$ cat src/rtl/ddr3_pkg.sv
// Shared DDR3 controller types and default timing for the refresh path.
// Command encodings are shared with ddr3_cmd_gen.
package ddr3_pkg;

    typedef enum logic [2:0] {
        CMD_NOP       = 3'd0,
        CMD_ACTIVATE  = 3'd1,
        CMD_READ      = 3'd2,
        CMD_WRITE     = 3'd3,
        CMD_PRECHARGE = 3'd4,
        CMD_REFRESH   = 3'd5
    } ddr3_cmd_t;

    typedef enum logic [2:0] {
        IDLE,
        DRAIN,
        PRECHARGE,
        WAIT_RP,
        REFRESH,
        WAIT_RFC
    } ref_state_t;

    localparam int T_REFI_CYC_DEF    = 780;
    localparam int T_RFC_CYC_DEF     = 11;
    localparam int T_RP_CYC_DEF      = 2;
    localparam int MAX_POSTPONE_DEF  = 8;
    localparam int URGENT_THRESH_DEF = 6;

    localparam logic [12:0] PRECHARGE_ALL_ADDR = 13'h0400;

endpackage

$ cat src/rtl/ddr3_refi_timer.sv
// Free-running tREFI interval counter; pulses tick_o for one cycle on each wrap.
// Holds its count while en_i is low.
module ddr3_refi_timer #(
    parameter int PERIOD = 780
) (
    input  logic clk,
    input  logic rst,
    input  logic en_i,
    output logic tick_o
);

    localparam int W = (PERIOD > 1) ? $clog2(PERIOD) : 1;

    logic [W-1:0] cnt_q;
    logic [W-1:0] cnt_d;
    logic         wrap;

    assign wrap = (cnt_q == W'(PERIOD - 1));

    always_comb begin
        cnt_d = cnt_q;
        if (en_i) begin
            cnt_d = wrap ? '0 : cnt_q + 1'b1;
        end
    end

    always_ff @(posedge clk or posedge rst) begin
        if (rst) begin
            cnt_q <= '0;
        end else begin
            cnt_q <= cnt_d;
        end
    end

    assign tick_o = en_i && wrap;

endmodule

$ cat src/rtl/ddr3_refresh_fsm.sv
// Refresh scheduler: accumulates tREFI debt, drains the banks, closes open rows
// and issues REFRESH commands to ddr3_cmd_gen while honouring tRP and tRFC.
module ddr3_refresh_fsm
    import ddr3_pkg::*;
#(
    parameter int T_REFI_CYC    = T_REFI_CYC_DEF,
    parameter int T_RFC_CYC     = T_RFC_CYC_DEF,
    parameter int T_RP_CYC      = T_RP_CYC_DEF,
    parameter int MAX_POSTPONE  = MAX_POSTPONE_DEF,
    parameter int URGENT_THRESH = URGENT_THRESH_DEF
) (
    input  logic        clk,
    input  logic        rst,
    input  logic        init_done,
    input  logic [3:0]  bank_idle,
    input  logic [3:0]  bank_open,
    input  logic        cmd_accepted,
    output logic        refresh_req,
    output ddr3_cmd_t   ref_cmd_type,
    output logic [12:0] ref_addr,
    output logic        ref_pending,
    output logic        ref_urgent,
    output logic [3:0]  ref_debt,
    output logic        ref_overflow
);

    localparam int CNT_MAX = (T_RFC_CYC > T_RP_CYC) ? T_RFC_CYC : T_RP_CYC;
    localparam int CNT_W   = $clog2(CNT_MAX + 1);

    ref_state_t       state_q, state_d;
    logic [CNT_W-1:0] cnt_q, cnt_d;
    logic [3:0]       debt_q, debt_d;
    logic             ovf_q, ovf_d;
    logic             pending_q;
    logic             tick;
    logic             ref_acc;

    ddr3_refi_timer #(
        .PERIOD (T_REFI_CYC)
    ) u_refi_timer (
        .clk    (clk),
        .rst    (rst),
        .en_i   (init_done),
        .tick_o (tick)
    );

    assign ref_acc = (state_q == REFRESH) && cmd_accepted;

    // A tick and a REFRESH accept in the same cycle cancel out.
    always_comb begin
        debt_d = debt_q;
        ovf_d  = ovf_q;
        if (tick && !ref_acc) begin
            if (debt_q == 4'(MAX_POSTPONE)) begin
                ovf_d = 1'b1;
            end else begin
                debt_d = debt_q + 4'd1;
            end
        end else if (!tick && ref_acc) begin
            debt_d = debt_q - 4'd1;
        end
    end

    always_comb begin
        state_d = state_q;
        cnt_d   = cnt_q;
        case (state_q)
            IDLE: begin
                if (debt_d != 4'd0) state_d = DRAIN;
            end
            DRAIN: begin
                if (bank_idle == 4'hF) state_d = (|bank_open) ? PRECHARGE : REFRESH;
            end
            PRECHARGE: begin
                if (cmd_accepted) begin
                    state_d = WAIT_RP;
                    cnt_d   = CNT_W'(T_RP_CYC - 1);
                end
            end
            WAIT_RP: begin
                if (cnt_q == '0) state_d = REFRESH;
                else             cnt_d   = cnt_q - 1'b1;
            end
            REFRESH: begin
                if (cmd_accepted) begin
                    state_d = WAIT_RFC;
                    cnt_d   = CNT_W'(T_RFC_CYC - 1);
                end
            end
            WAIT_RFC: begin
                // Rows are still closed after a refresh, so back-to-back refreshes skip PRECHARGE.
                if (cnt_q == '0) state_d = (debt_d != 4'd0) ? REFRESH : IDLE;
                else             cnt_d   = cnt_q - 1'b1;
            end
            default: state_d = IDLE;
        endcase
    end

    always_ff @(posedge clk or posedge rst) begin
        if (rst) begin
            state_q   <= IDLE;
            cnt_q     <= '0;
            debt_q    <= '0;
            ovf_q     <= 1'b0;
            pending_q <= 1'b0;
        end else begin
            state_q   <= state_d;
            cnt_q     <= cnt_d;
            debt_q    <= debt_d;
            ovf_q     <= ovf_d;
            pending_q <= (state_d != IDLE);
        end
    end

    always_comb begin
        refresh_req  = 1'b0;
        ref_cmd_type = CMD_NOP;
        ref_addr     = '0;
        if (state_q == PRECHARGE) begin
            refresh_req  = 1'b1;
            ref_cmd_type = CMD_PRECHARGE;
            ref_addr     = PRECHARGE_ALL_ADDR;
        end else if (state_q == REFRESH) begin
            refresh_req  = 1'b1;
            ref_cmd_type = CMD_REFRESH;
        end
    end

    assign ref_pending  = pending_q;
    assign ref_urgent   = (debt_q >= 4'(URGENT_THRESH));
    assign ref_debt     = debt_q;
    assign ref_overflow = ovf_q;

endmodule
$ cat config.mk
export PLATFORM = asap7
export DESIGN_NAME = ddr3_refresh_fsm
export DESIGN_NICKNAME = d
export VERILOG_FILES = /design/src/rtl/ddr3_pkg.sv /design/src/rtl/ddr3_refi_timer.sv /design/src/rtl/ddr3_refresh_fsm.sv
export SDC_FILE = /design/constraint.sdc
export NUM_CORES = 1
export LEC_CHECK = 0
export BUFFER_PORTS_ARGS = -buffer_cell BUFx2_ASAP7_75t_R
export CORE_MARGIN = 1
export CORE_UTILIZATION = 30
export CORNER = TC
export DETAILED_ROUTE_END_ITERATION = 8
export PLACE_DENSITY_LB_ADDON = 0.2
export SYNTH_ARGS = -nofsm -noshare
export SYNTH_HDL_FRONTEND = slang
export SYNTH_HIERARCHICAL = 1
export SYNTH_MINIMUM_KEEP_SIZE = 0
export SYNTH_SLANG_ARGS = --single-unit
$ cat constraint.sdc
# times in ps, capacitances in fF
create_clock -name clk -period 310 [get_ports clk]
set_clock_uncertainty 15 [all_clocks]
set_input_delay 46.5 -clock clk [delete_from_list [all_inputs] [get_ports clk]]
set_output_delay 46.5 -clock clk [all_outputs]
set_load 5 [all_outputs]
======== Yosys cells after proc, flatten, opt, wreduce, memory -nomap -nowiden ========
Cells that the tools add are included.
storage, ports and cells
  flip-flop bits (word level) ............. 23
  bits in latches ......................... 0
  RAM bits ................................ 0
  ROM bits ................................ 0
  input bits .............................. 12
  output and inout bits ................... 24
  word-level logic and storage cells ...... 59
  memories ................................ 0
cells by class
  $add $sub $neg .......................... 4
  multipliers ............................. 0
  div/mod/pow operators ................... 0
  $lt $le $gt $ge ......................... 1
  equal/unequal tests ..................... 11
  shift operators ......................... 0
  mux-type cells .......................... 22
  bitwise gates (word level) .............. 0
  reductions and logical operators ........ 15
operators with widths
  operator                                                           number
  two-way mux 3 bit                                                  10
  two-way mux 4 bit                                                  6
  case mux 3 bit (6 select lines)                                    1
  case mux 4 bit (3 select lines)                                    1
  two-way mux 11 bit                                                 1
  adder 10 x 1 -> 10 bit, second input constant                      1
  equality test 10 bit, second input constant                        1
  two-way mux 10 bit                                                 1
  equality test 4 bit, second input constant                         2
  subtractor 4 x 1 -> 4 bit, second input constant                   2
  equality test 3 x 2 -> 1 bit, second input constant                2
  equality test 3 bit, second input constant                         2
  != test 2 bit, second input constant                               3
  nonzero test 3 bit                                                 2
  adder 4 x 1 -> 4 bit, second input constant                        1
  greater-or-equal comparator 4 x 3 -> 1 bit, second input constant  1
  logical AND 1 bit                                                  4
  logical NOT 4 bit                                                  1
  AND reduction 4 bit                                                1
  nonzero test 4 bit                                                 1
  OR reduction 4 bit                                                 1
  equality test 3 x 1 -> 1 bit, second input constant                1
  logical NOT 3 bit                                                  1
  logical NOT 1 bit                                                  2
  3 further kinds                                                    4

======== Logic depth before layout (Yosys ltp) ========
Gate-level depths: netlist (run 1).
  depth after elaboration ................. 11
  mapped depth ............................ 9
  gate-level depth less buffers ........... 9

======== By module ========
The synthesis (run 1) kept the hierarchy.
by module, submodules not included
  module            instances  cells each  area an instance (um2)  seq. area each (um2)
  ddr3_refresh_fsm  1          118         14.755                  4.928
  ddr3_refi_timer   1          49          7.582                   3.791

======== Worst setup path after synthesis (run 1) ========
No wires, ideal clock.
  path type ............................... flip-flop to flip-flop
  start point ............................. reg u_refi_timer.cnt_q[0]
  end point ............................... reg debt_q[3], in the netlist ref_debt[3]
  setup time .............................. 28.6 ps
  arrival time ............................ 292.1 ps
  required time ........................... 266.4 ps
  path slack .............................. -25.6 ps
  stages on the path, launching flop included .. 10
  buffers on the path ..................... 0
  period minus slack after synthesis ...... 335.6 ps
  path through ............................ DFFASRHQNx1 > NOR2x1 > AND4x1 > NAND3x1 > INVx1 > INVx1 > AND5x2 > AND4x1 > AO21x1 > XNOR2x1
on the way
  cells in the longest elaborated chain, start to end .. 6
  elaborated cells on any way between the ends .. 7
  those cells by class .................... eq/ne: 1; mux: 2; reduce/logical: 4
ends and longest elaborated chain
  element                   line                     source
  start: declaration        ddr3_refi_timer.sv:14    logic [W-1:0] cnt_q;
  start signal: assignment  ddr3_refi_timer.sv:31    cnt_q <= cnt_d;
  equality test 10 bit (*)  ddr3_refi_timer.sv:18    assign wrap = (cnt_q == W'(PERIOD - 1));
  logical AND 1 bit (*)     ddr3_refi_timer.sv:35    assign tick_o = en_i && wrap;
  named net tick            ddr3_refresh_fsm.sv:35   logic tick;
  logical NOT 1 bit         ddr3_refresh_fsm.sv:59   end else if (!tick && ref_acc) begin
  logical AND 1 bit         ddr3_refresh_fsm.sv:59
  two-way mux 4 bit         ddr3_refresh_fsm.sv:59
  two-way mux 4 bit (*)     ddr3_refresh_fsm.sv:53   if (tick && !ref_acc) begin
  named net debt_d[3]       ddr3_refresh_fsm.sv:32   logic [3:0] debt_q, debt_d;
  end signal: assignment    ddr3_refresh_fsm.sv:109  debt_q <= debt_d;
  end: declaration          ddr3_refresh_fsm.sv:32
Mark *: on every way through the listed nets, which the timed path passes. The rest lies on a longest branch.
A chain may end at the register's enable or synchronous reset.

======== Final worst setup path (run 1) ========
  start point ............................. reg u_refi_timer.cnt_q[5]
  end point ............................... reg pending_q, in the netlist ref_pending
on the way
  cells in the longest elaborated chain, start to end .. 11
  elaborated cells on any way between the ends .. 13
  those cells by class .................... eq/ne: 1; mux: 6; reduce/logical: 6
ends and longest elaborated chain
  element                              line                                            source
  equality test 10 bit (*)             ddr3_refi_timer.sv:18
  logical AND 1 bit (*)                ddr3_refi_timer.sv:35
  named net tick                       ddr3_refresh_fsm.sv:35
  logical NOT 1 bit                    ddr3_refresh_fsm.sv:59
  logical AND 1 bit                    ddr3_refresh_fsm.sv:59
  two-way mux 4 bit                    ddr3_refresh_fsm.sv:59
  two-way mux 4 bit (*)                ddr3_refresh_fsm.sv:53
  nonzero test 4 bit (*)               ddr3_refresh_fsm.sv:69, ddr3_refresh_fsm.sv:92
  two-way mux 3 bit (2 in a row)       ddr3_refresh_fsm.sv:92                          if (cnt_q == '0) state_d = (debt_d != 4'd0) ? REFRESH : IDLE;
  case mux 3 bit (6 select lines) (*)  ddr3_refresh_fsm.sv:67                          case (state_q)
  nonzero test 3 bit (*)               ddr3_refresh_fsm.sv:111                         pending_q <= (state_d != IDLE);
  end signal: assignment               ddr3_refresh_fsm.sv:111
  end: declaration                     ddr3_refresh_fsm.sv:34                          logic pending_q;
Marked as above.

==> run metrics, run 1 <==
status=finished with violations; failing checks=negative setup slack; Peak VDD IR=2.24 mV; Hold Crit Start=cmd_accepted; max-cap violations=0; routed length on M3=186 um; worst-case clock buffer depth=2; Max H-tree Level=1; HPWL after DPL=314 um; Final setup violation count=6; RR Startpoint=u_refi_timer/cnt_q[5]$_DFFE_PP0P_; row cnt=31; via count=1602; final antenna-violating net count=0; Async SR Flop Fraction=100%; cell taking the most area after synthesis=DFFASRHQNx1; # DRC=0; GR Overflow Total=0; final WL=405 um; IO Count=36; RSZ-0062 raised after global routing=yes; largest net degree at the start of global routing=14; DR vias/cell=5.38; Rel. slew slack=63.3%; Synth Cell Area=22.3 um2; Highest Clock Rate=3140 MHz; most common cell in the netlist=DFFASRHQNx1; crit path from=u_refi_timer/cnt_q[5]$_DFFE_PP0P_; Starting Density=31.1%; routed len/inst=1.36 um; period utilization=103%; PnR worst setup slack=-8.06 ps; Setup TNS Final=-30.6 ps; die area=113 um2; Layout area overhead=28.3%; Worst Hold Depth=3; TritonCTS buffer count=3; Clock transition at path regs=37 ps; PortBufs=22; WP data required=342 ps; synthesized flop and latch total=23; Sink Count=23; Core Footprint=71.9 um2; pwr/cell area=17800 nW/um2; FF-to-FF setup slack=-8 ps; layout net count=249; dpl ws=-30.2 ps; XOR/XNOR share of the synthesized area=5.87%; Crit Path Max Fanout=5; share of cells above drive strength 1=40.7%; Compound-Gate Fraction of Synth Area=15.9%; synth top area cells=DFFASRHQNx1 (39%), BUFx2 (5.2%), AO21x1 (4.7%), INVx1 (4.1%), AND4x1 (3.2%); ant diodes=0; Slew Limit Fails=0; Pwr Total=0.000509 W; WL M4=31 um; hold endpoint=cnt_q[3]$_DFFE_PP0P_; Worst-Margin Slew=117 ps; Pre-antenna DRT Iters=3; post-synth cell types=39; vias in the first global route=1550; min Tclk post-route=318 ps; die width=10.6 um; WL M2=171 um; clock latency on the worst-skew pair=48 ps; Die H=10.6 um; critical path data arrival time=350 ps; kind of critical path=reg2reg; startpoint types=flop; static leakage=21.9 nW; top cells by count, synth=DFFASRHQNx1 (23), INVx1 (21), BUFx2 (16); Seq/Total Area, Yosys=39.0%; first-pass GRT wire length=678 um; initial drt markers=31; Final GP Congestion=0.551; post-synthesis adder-cell area fraction=0%; Synth top area share=39.0%; final hold violations=0; RR Endpoint=ref_pending$_DFF_PP0_; Synthesis Warnings=33; gr usage total=4.56%; worst r2r path cells=9; Root Buffer=BUFx2; TritonCTS clock tree=built; Top FF cell, synth=DFFASRHQNx1; syn_area_per_cell=0.134 um2; worst hold-check path type=in2reg; Syn Inst Count=167; Setup crit end kind=flop; largest family of logic cells by synthesized area=simple AND/OR/NAND/NOR gates; Simple-Gate Fraction of Synth Area=25.5%
## registers in the layout, indices dropped and copies added (netlist names)
| register | cells |
|---|---|
| ref_pending | 1 |
| u_refi_timer/cnt_q | 10 |
| cnt_q | 4 |
| state_q | 3 |
| ref_debt | 4 |
| ref_overflow | 1 |
## how the worst max path moves through the flow
stage                                        to  slack, ps
after detailed placement  ref_debt[3]$_DFF_PP0_        -30
after global placement    ref_debt[3]$_DFF_PP0_        -25
after CTS                 ref_pending$_DFF_PP0_        -15
final                     ref_pending$_DFF_PP0_         -8
after global routing      ref_pending$_DFF_PP0_        -17
after floorplan           ref_debt[3]$_DFF_PP0_        -21
## metrics by stage
stage / cells / util [%] / hold slack [ps] / area (um2)
after floorplan: 200 / - / 31.1 / 23.8
after global placement: 282 / 37.7 / 43.1 / 27.1
after detailed placement: 282 / 37.7 / 43.5 / 27.1
after CTS: 292 / 38.9 / 3.11 / 28.0
after global routing: 298 / 39.9 / 2.97 / 28.6
final: 298 / 39.9 / 4.12 / 28.6
## where the power goes
part | switching [W] | total, W | internal, W
clock | 0.0000255 | 0.0000388 | 0.0000132
combinational | 0.000149 | 0.000302 | 0.000153
sequential | 0.0000314 | 0.000168 | 0.000136
total | 0.000206 | 0.000509 | 0.000303
## timing repair
action / 4_1_cts / 5_1_grt
pin swaps: 9 / 5
hold buffers: 1 / 0
setup buffers: 5 / 6
hold endpoints to repair: 10 / 0
gates resized for setup: 4 / 6
endpoints found under the setup margin: 9 / 10
## worst max-delay path: stages (launching register included)
cell and delay (ps):
DFFASRHQNx1 67, AND4x1 33, AND4x1 38, NAND3x1 16, INVx1 15, INVx1 11, AND5x2 27, OR5x1 47
AND3x2 22, AO21x2 24
## cell usage in the layout, fill, tap and decap left out, drive strengths merged, types with 6 or more instances in the layout
cell type,instances
INV,25
DFFASRHQN,23
AND4,8
BUF,56
AND2,7
NAND2,8
TIELO,13
NOR2,6
AND3,9
AO21,17
TIEHI,23
## cells by family (layout without fill, tap and decap cells)
family	count (synthesis)	in the layout
DFF	23	23
other	3	36
and+or+nand+nor	56	56
buffers and inverters	45	81
xor gates and xnor gates	8	8
AOI/OAI and AO/OA	32	32
## routing by layer
metal	track usage, %	part of all wire (%)
M2	10.3	42
M3	8.57	46
M4	1.63	7.7
M5	1.77	4.0
M6	0	0
M7	0	0
## final cells by class
class                      count  area (um2)
tie                           36        1.57
tap                           62        1.81
inverter                      25        1.21
multi-input combinational     96        10.7
fill                         406        43.2
timing repair buffer          52        4.37
sequential                    23        8.72
clock buffer                   4       0.292
Power figures use the tool's default switching activity.
==> run 2, diff against run 1 <==
Settings changed: GPL_TIMING_DRIVEN set to 0.
==> run 2 against run 1 <==
Compared with the run above:
- the run still ends with negative setup slack unresolved
- clock-buffer cell count did not move
- total power rose by 2.2%
- via count rose by 2.6%
- critical path depth did not move
- critical endpoint unchanged
==> run metrics, run 2 (synthesized netlist as in run 1, its figures left out) <==
Pwr Total=0.000520 W (+2.2%); WP data required=343 ps (about the same); # DRC=0 (unchanged); worst r2r path cells=9 (unchanged); TritonCTS clock tree=built; Final GP Congestion=0.551 (about the same); Layout area overhead=34.9%; crit path cell chain=AND4x1 -> AND4x1 -> NAND3x1 -> INVx1 -> INVx1 -> AND5x2 -> OR5x1 -> AND3x2 -> AO21x2; die area=113 um2 (unchanged); Sink Count=23 (unchanged); Peak VDD IR=2.88 mV (+29%); CP bufs+invs=2 (unchanged); Worst-Margin Slew=120 ps (+2.99 ps); failing checks=negative setup slack; worst hold-check path type=in2reg; Die H=10.6 um (unchanged); die width=10.6 um (unchanged); routed len/inst=1.29 um (-5.0%); final hold violations=0 (unchanged); final WL=403 um (-0.49%); RSZ-0062 raised after global routing=yes; initial drt markers=42 (+35%); Core Footprint=71.9 um2 (unchanged); share of cells above drive strength 1=44.4% (+3.7 points); static leakage=24.8 nW (+13%); Worst Hold Depth=3 (unchanged); ant diodes=0 (unchanged); hold endpoint=u_refi_timer/cnt_q[1]$_DFFE_PP0P_; Highest Clock Rate=3100 MHz (-1.4%); final antenna-violating net count=0 (unchanged); max-cap violations=0 (unchanged); layout net count=263 (+5.6%); DR vias/cell=5.27 (-2.0%); row cnt=31 (unchanged); vias in the first global route=1520 (-1.9%); largest net degree at the start of global routing=14 (unchanged); RR Startpoint=u_refi_timer/cnt_q[5]$_DFFE_PP0P_; period utilization=104% (+1.4 points); gr usage total=4.58% (+0.021 points); Hold Slack=2.01 ps (-2.11 ps); Max stage delay on crit path=70 ps (+3 ps); status=finished with violations; Final Cell Area=30.1 um2 (+5.1%); RR Endpoint=ref_pending$_DFF_PP0_; critical path data arrival time=355 ps (+5 ps); Worst path slowest cell=DFFASRHQNx1; Hold Crit Start=init_done; FF-to-FF setup slack=-12 ps (-4 ps); Slew Limit Fails=0 (unchanged); Starting Density=31.1% (unchanged); GR Overflow Total=0 (unchanged); first-pass GRT wire length=673 um (-0.74%); Max H-tree Level=1 (unchanged); IO Count=36 (unchanged); most frequent cells in the layout=BUFx2 (40), BUFx3 (25), DFFASRHQNx1 (23), TIEHIx1 (23), INVx1 (20); dpl ws=-39.4 ps (-9.24 ps); Area after DPL=27.2 um2 (+0.38%); pwr/cell area=17300 nW/um2 (-2.8%); Top Family by Delay on Critical Path=simple AND/OR/NAND/NOR gates; Setup crit end kind=flop; Root Buffer=BUFx2; min Tclk post-route=322 ps (+4.39 ps); TritonCTS buffer count=3 (unchanged); commonest non-fill, non-tap cell in the layout=BUFx2; PnR worst setup slack=-12.5 ps (-4.39 ps); HPWL after DPL=299 um (-4.8%); clock latency on the worst-skew pair=50 ps (+3 ps); Crit Path Max Fanout=7 (+2); Clock transition at path regs=43 ps (+6 ps); Pre-antenna DRT Iters=2 (-1); Largest register FFs=10 (unchanged); dpl cells=283 (+0.35%); Non-Filler Instances=312 (+4.7%); worst-case clock buffer depth=2 (unchanged); Final setup violation count=5 (-1); via count=1643 (+2.6%); startpoint types=flop; kind of critical path=reg2reg; Most flops, register=u_refi_timer/cnt_q; PortBufs=21 (-4.5%); Rel. slew slack=62.4% (-0.93 points)
run 2: stage by stage:
stage / utilization, % / setup TNS, ps
2_1_floorplan: - / -94.8
3_3_place_gp: 37.8 / -213
3_5_place_dp: 37.8 / -204
4_1_cts: 41.2 / -60.7
5_1_grt: 41.9 / -95.2
6_report: 41.9 / -49.2
run 2: what timing repair did:
item | in CTS | in global routing
pin swaps | 7 | 9
setup buffers | 19 | 5
endpoints found under the setup margin | 9 | 8
endpoints found under the hold margin | 12 | 1
resized for setup | 8 | 3
hold buffers | 2 | 1
run 2: power breakdown:
part	total [W]	internal [W]	switching, W
clock network	0.0000511	0.0000235	0.0000276
registers	0.000168	0.000136	0.0000315
logic	0.000301	0.000152	0.000149
run 2: worst max path at each step:
stage / to / cells past startpoint / startpoint / slack (ps)
detailed placement: ref_debt[3]$_DFF_PP0_ / 9 / u_refi_timer/cnt_q[0]$_DFFE_PP0P_ / -39
global route: ref_pending$_DFF_PP0_ / 9 / u_refi_timer/cnt_q[5]$_DFFE_PP0P_ / -20
finish: ref_pending$_DFF_PP0_ / 9 / u_refi_timer/cnt_q[5]$_DFFE_PP0P_ / -12
CTS: ref_pending$_DFF_PP0_ / 9 / u_refi_timer/cnt_q[5]$_DFFE_PP0P_ / -14
floorplan: ref_debt[3]$_DFF_PP0_ / 9 / u_refi_timer/cnt_q[4]$_DFFE_PP0P_ / -21
global placement: ref_debt[3]$_DFF_PP0_ / 9 / u_refi_timer/cnt_q[4]$_DFFE_PP0P_ / -40
run 2: routing by layer:
layer | share of wire, % | wire length [um] | up-vias | GRT usage [%]
M6 | 0 | 0 | 0 | 0
M1 | - | - | 673 | -
M5 | 3.7 | 15 | 0 | 2.00
M3 | 45 | 181 | 64 | 8.43
M2 | 44 | 177 | 891 | 10.6
M7 | 0 | 0 | - | 0
M4 | 6.9 | 28 | 15 | 1.45
run 2: worst min-delay path, cell delays in order:
cell     delay [ps]
BUFx2            14
BUFx6f           18
AOI21x1          10
run 2: layout make-up:
type | count | area [um2]
Fill cell | 403 | 41.7
Multi-Input combinational cell | 96 | 10.9
Sequential cell | 23 | 8.72
Timing Repair Buffer | 48 | 3.94
Tap cell | 62 | 1.81
Tie cell | 36 | 1.57
Buffer | 18 | 1.53
Inverter | 25 | 1.21
Clock buffer | 4 | 0.423
==> run 3, diff against run 2 <==
Settings changed: CORE_UTILIZATION 30 to 40.
==> run 3 against run 2 <==
Compared with the run above:
- the run still ends with negative setup slack unresolved
- worst hold slack better by 1.0 ps
- register-to-register slack better by 4 ps
- total power is 0.80% lower
- setup slack gained 4.4 ps
- critical path depth did not move
- routed wire length decreased by 6.0%
- via count down 2.4%
- flip-flop and latch count unchanged
- critical path type unchanged
==> run metrics, run 3 (synthesized netlist as in run 1, its figures left out) <==
RR Endpoint=ref_pending$_DFF_PP0_; Crit Path Max Fanout=7 (unchanged); Slew Limit Fails=0 (unchanged); ant diodes=0 (unchanged); max-cap violations=0 (unchanged); most frequent cells in the layout=BUFx2 (39), BUFx3 (24), DFFASRHQNx1 (23), TIEHIx1 (23), INVx1 (19); IO Count=36 (unchanged); # DRC=0 (unchanged); die area=89.7 um2 (-21%); GRT M4 Usage=1.94% (+0.49 points); Worst Hold Depth=3 (unchanged); final hold violations=0 (unchanged); Most flops, register=u_refi_timer/cnt_q; worst r2r path cells=9 (unchanged); HPWL after DPL=284 um (-5.0%); largest net degree at the start of global routing=14 (unchanged); Pre-antenna DRT Iters=4 (+2); Final Cell Area=29.8 um2 (-1.1%); hold endpoint=cnt_q[3]$_DFFE_PP0P_; WP data required=349 ps (+6 ps); Die H=9.47 um (-11%); row cnt=27 (-13%); via count=1603 (-2.4%); Largest register FFs=10 (unchanged); clock latency on the worst-skew pair=50 ps (about the same); final WL=379 um (-6.0%); Worst-Margin Slew=112 ps (-8.70 ps); critical path data arrival time=357 ps (+2 ps); gr busiest metal=M2; Rel. slew slack=65.1% (+2.7 points); final antenna-violating net count=0 (unchanged); Sink Count=23 (unchanged); failing checks=negative setup slack; status=finished with violations; Setup crit end kind=flop; initial drt markers=31 (-26%); PortBufs=21 (unchanged); routed len/inst=1.25 um (-3.2%); Non-Filler Instances=303 (-2.9%); Peak VDD IR=3.13 mV (+8.7%); dpl cells=275 (-2.8%); share of cells above drive strength 1=44.6% (+0.18 points); Hold Crit Start=cmd_accepted; static leakage=24.7 nW (-0.32%); Layout area overhead=33.4%; Final Core Density=55.3% (+13 points); RR Startpoint=u_refi_timer/cnt_q[5]$_DFFE_PP0P_; M3 GRT Util=11.1% (+2.6 points); RSZ-0062 raised after global routing=yes; gr usage total=5.44% (+0.86 points); FF-to-FF setup slack=-8 ps (+4 ps); Pwr Total=0.000516 W (-0.80%); worst hold-check path type=in2reg; layout net count=262 (-0.38%); grt M2 use=11.1% (+0.52 points); Final GP Congestion=0.529 (-3.9%); period utilization=103% (-1.4 points); die width=9.47 um (-11%); Final setup violation count=6 (+1); Highest Clock Rate=3140 MHz (+1.4%); Area after DPL=26.9 um2 (-0.86%); PnR worst setup slack=-8.02 ps (+4.43 ps); worst-case clock buffer depth=2 (unchanged); vias in the first global route=1525 (+0.33%); TritonCTS clock tree=built; first-pass GRT wire length=626 um (-7.0%); pwr/cell area=17300 nW/um2 (+0.26%); Root Buffer=BUFx2; Core Footprint=53.9 um2 (-25%); GR Overflow Total=0 (unchanged); startpoint types=flop; Max H-tree Level=1 (unchanged); TritonCTS buffer count=3 (unchanged); DR vias/cell=5.29 (+0.46%); Clock transition at path regs=42 ps (-2 ps); Starting Density=41.4% (+10 points); kind of critical path=reg2reg; commonest non-fill, non-tap cell in the layout=BUFx2; min Tclk post-route=318 ps (-4.43 ps)
==> run 3: changes by cell type in the layout (fill, tap and decap cells not counted), sizes merged <==
| cell | before | now |
|---|---|---|
| BUF | 70 | 69 |
==> run 3: how the worst max path moves through the flow <==
| stage | startpoint | endpoint | depth (start not counted) |
|---|---|---|---|
| after global routing | u_refi_timer/cnt_q[5]$_DFFE_PP0P_ | ref_debt[3]$_DFF_PP0_ | 9 |
| after floorplan | u_refi_timer/cnt_q[4]$_DFFE_PP0P_ | ref_debt[3]$_DFF_PP0_ | 9 |
| after detailed placement | u_refi_timer/cnt_q[4]$_DFFE_PP0P_ | ref_pending$_DFF_PP0_ | 9 |
| after CTS | state_q[0]$_DFF_PP0_ | ref_cmd_type[2] | 7 |
| after global placement | u_refi_timer/cnt_q[4]$_DFFE_PP0P_ | ref_debt[3]$_DFF_PP0_ | 9 |
| final | u_refi_timer/cnt_q[5]$_DFFE_PP0P_ | ref_pending$_DFF_PP0_ | 9 |
==> run 3: cell type report <==
class,instances,area (um2)
Fill cell,316,24.1
Multi-Input combinational cell,96,10.8
Sequential cell,23,8.72
Timing Repair Buffer,46,3.83
Buffer,19,1.62
Tap cell,54,1.57
Tie cell,36,1.57
Inverter,25,1.22
Clock buffer,4,0.423
==> run 3: timing repair <==
action                     4_1_cts  5_1_grt
setup endpoints to repair       10       10
pin swaps                        9        7
gates resized for setup         11        3
setup buffers                   18        4
gates cloned                     0        0
hold buffers                     2        1
hold endpoints to repair        12        1
==> run 3: layer usage <==
layer / share of wire (%) / wire, um / up-vias
M7: 0 / 0 / -
M6: 0 / 0 / 0
M5: 5.8 / 22 / 0
M4: 6.3 / 24 / 31
M3: 50 / 189 / 79
M2: 37 / 142 / 821
M1: - / - / 672
==> run 3: critical path, stage by stage (launching register included) <==
cell and delay (ps):
DFFASRHQNx1 69, AND4x1 34, AND4x1 39, NAND3x1 15, INVx1 14, INVx1 11, AND5x2 29, OR5x1 48
AND3x2 22, AO21x2 24
==> run 3: power breakdown <==
part           internal (W)  leakage, nW  switching (W)
Clock             0.0000235        0.512      0.0000273
Sequential         0.000136         4.11      0.0000312
Combinational      0.000150         20.1       0.000147
Total              0.000310         24.7       0.000206
==> run 3: per-stage QoR <==
stage	TNS (ps)	setup WS, ps	hold slack (ps)
3_5_place_dp	-223	-41.3	42.1
4_1_cts	-54.6	-10.9	0.548
6_report	-35.3	-8.02	3.03
3_3_place_gp	-219	-41.6	42.8
2_1_floorplan	-94.8	-21.4	31.1
5_1_grt	-100	-17.9	1.31
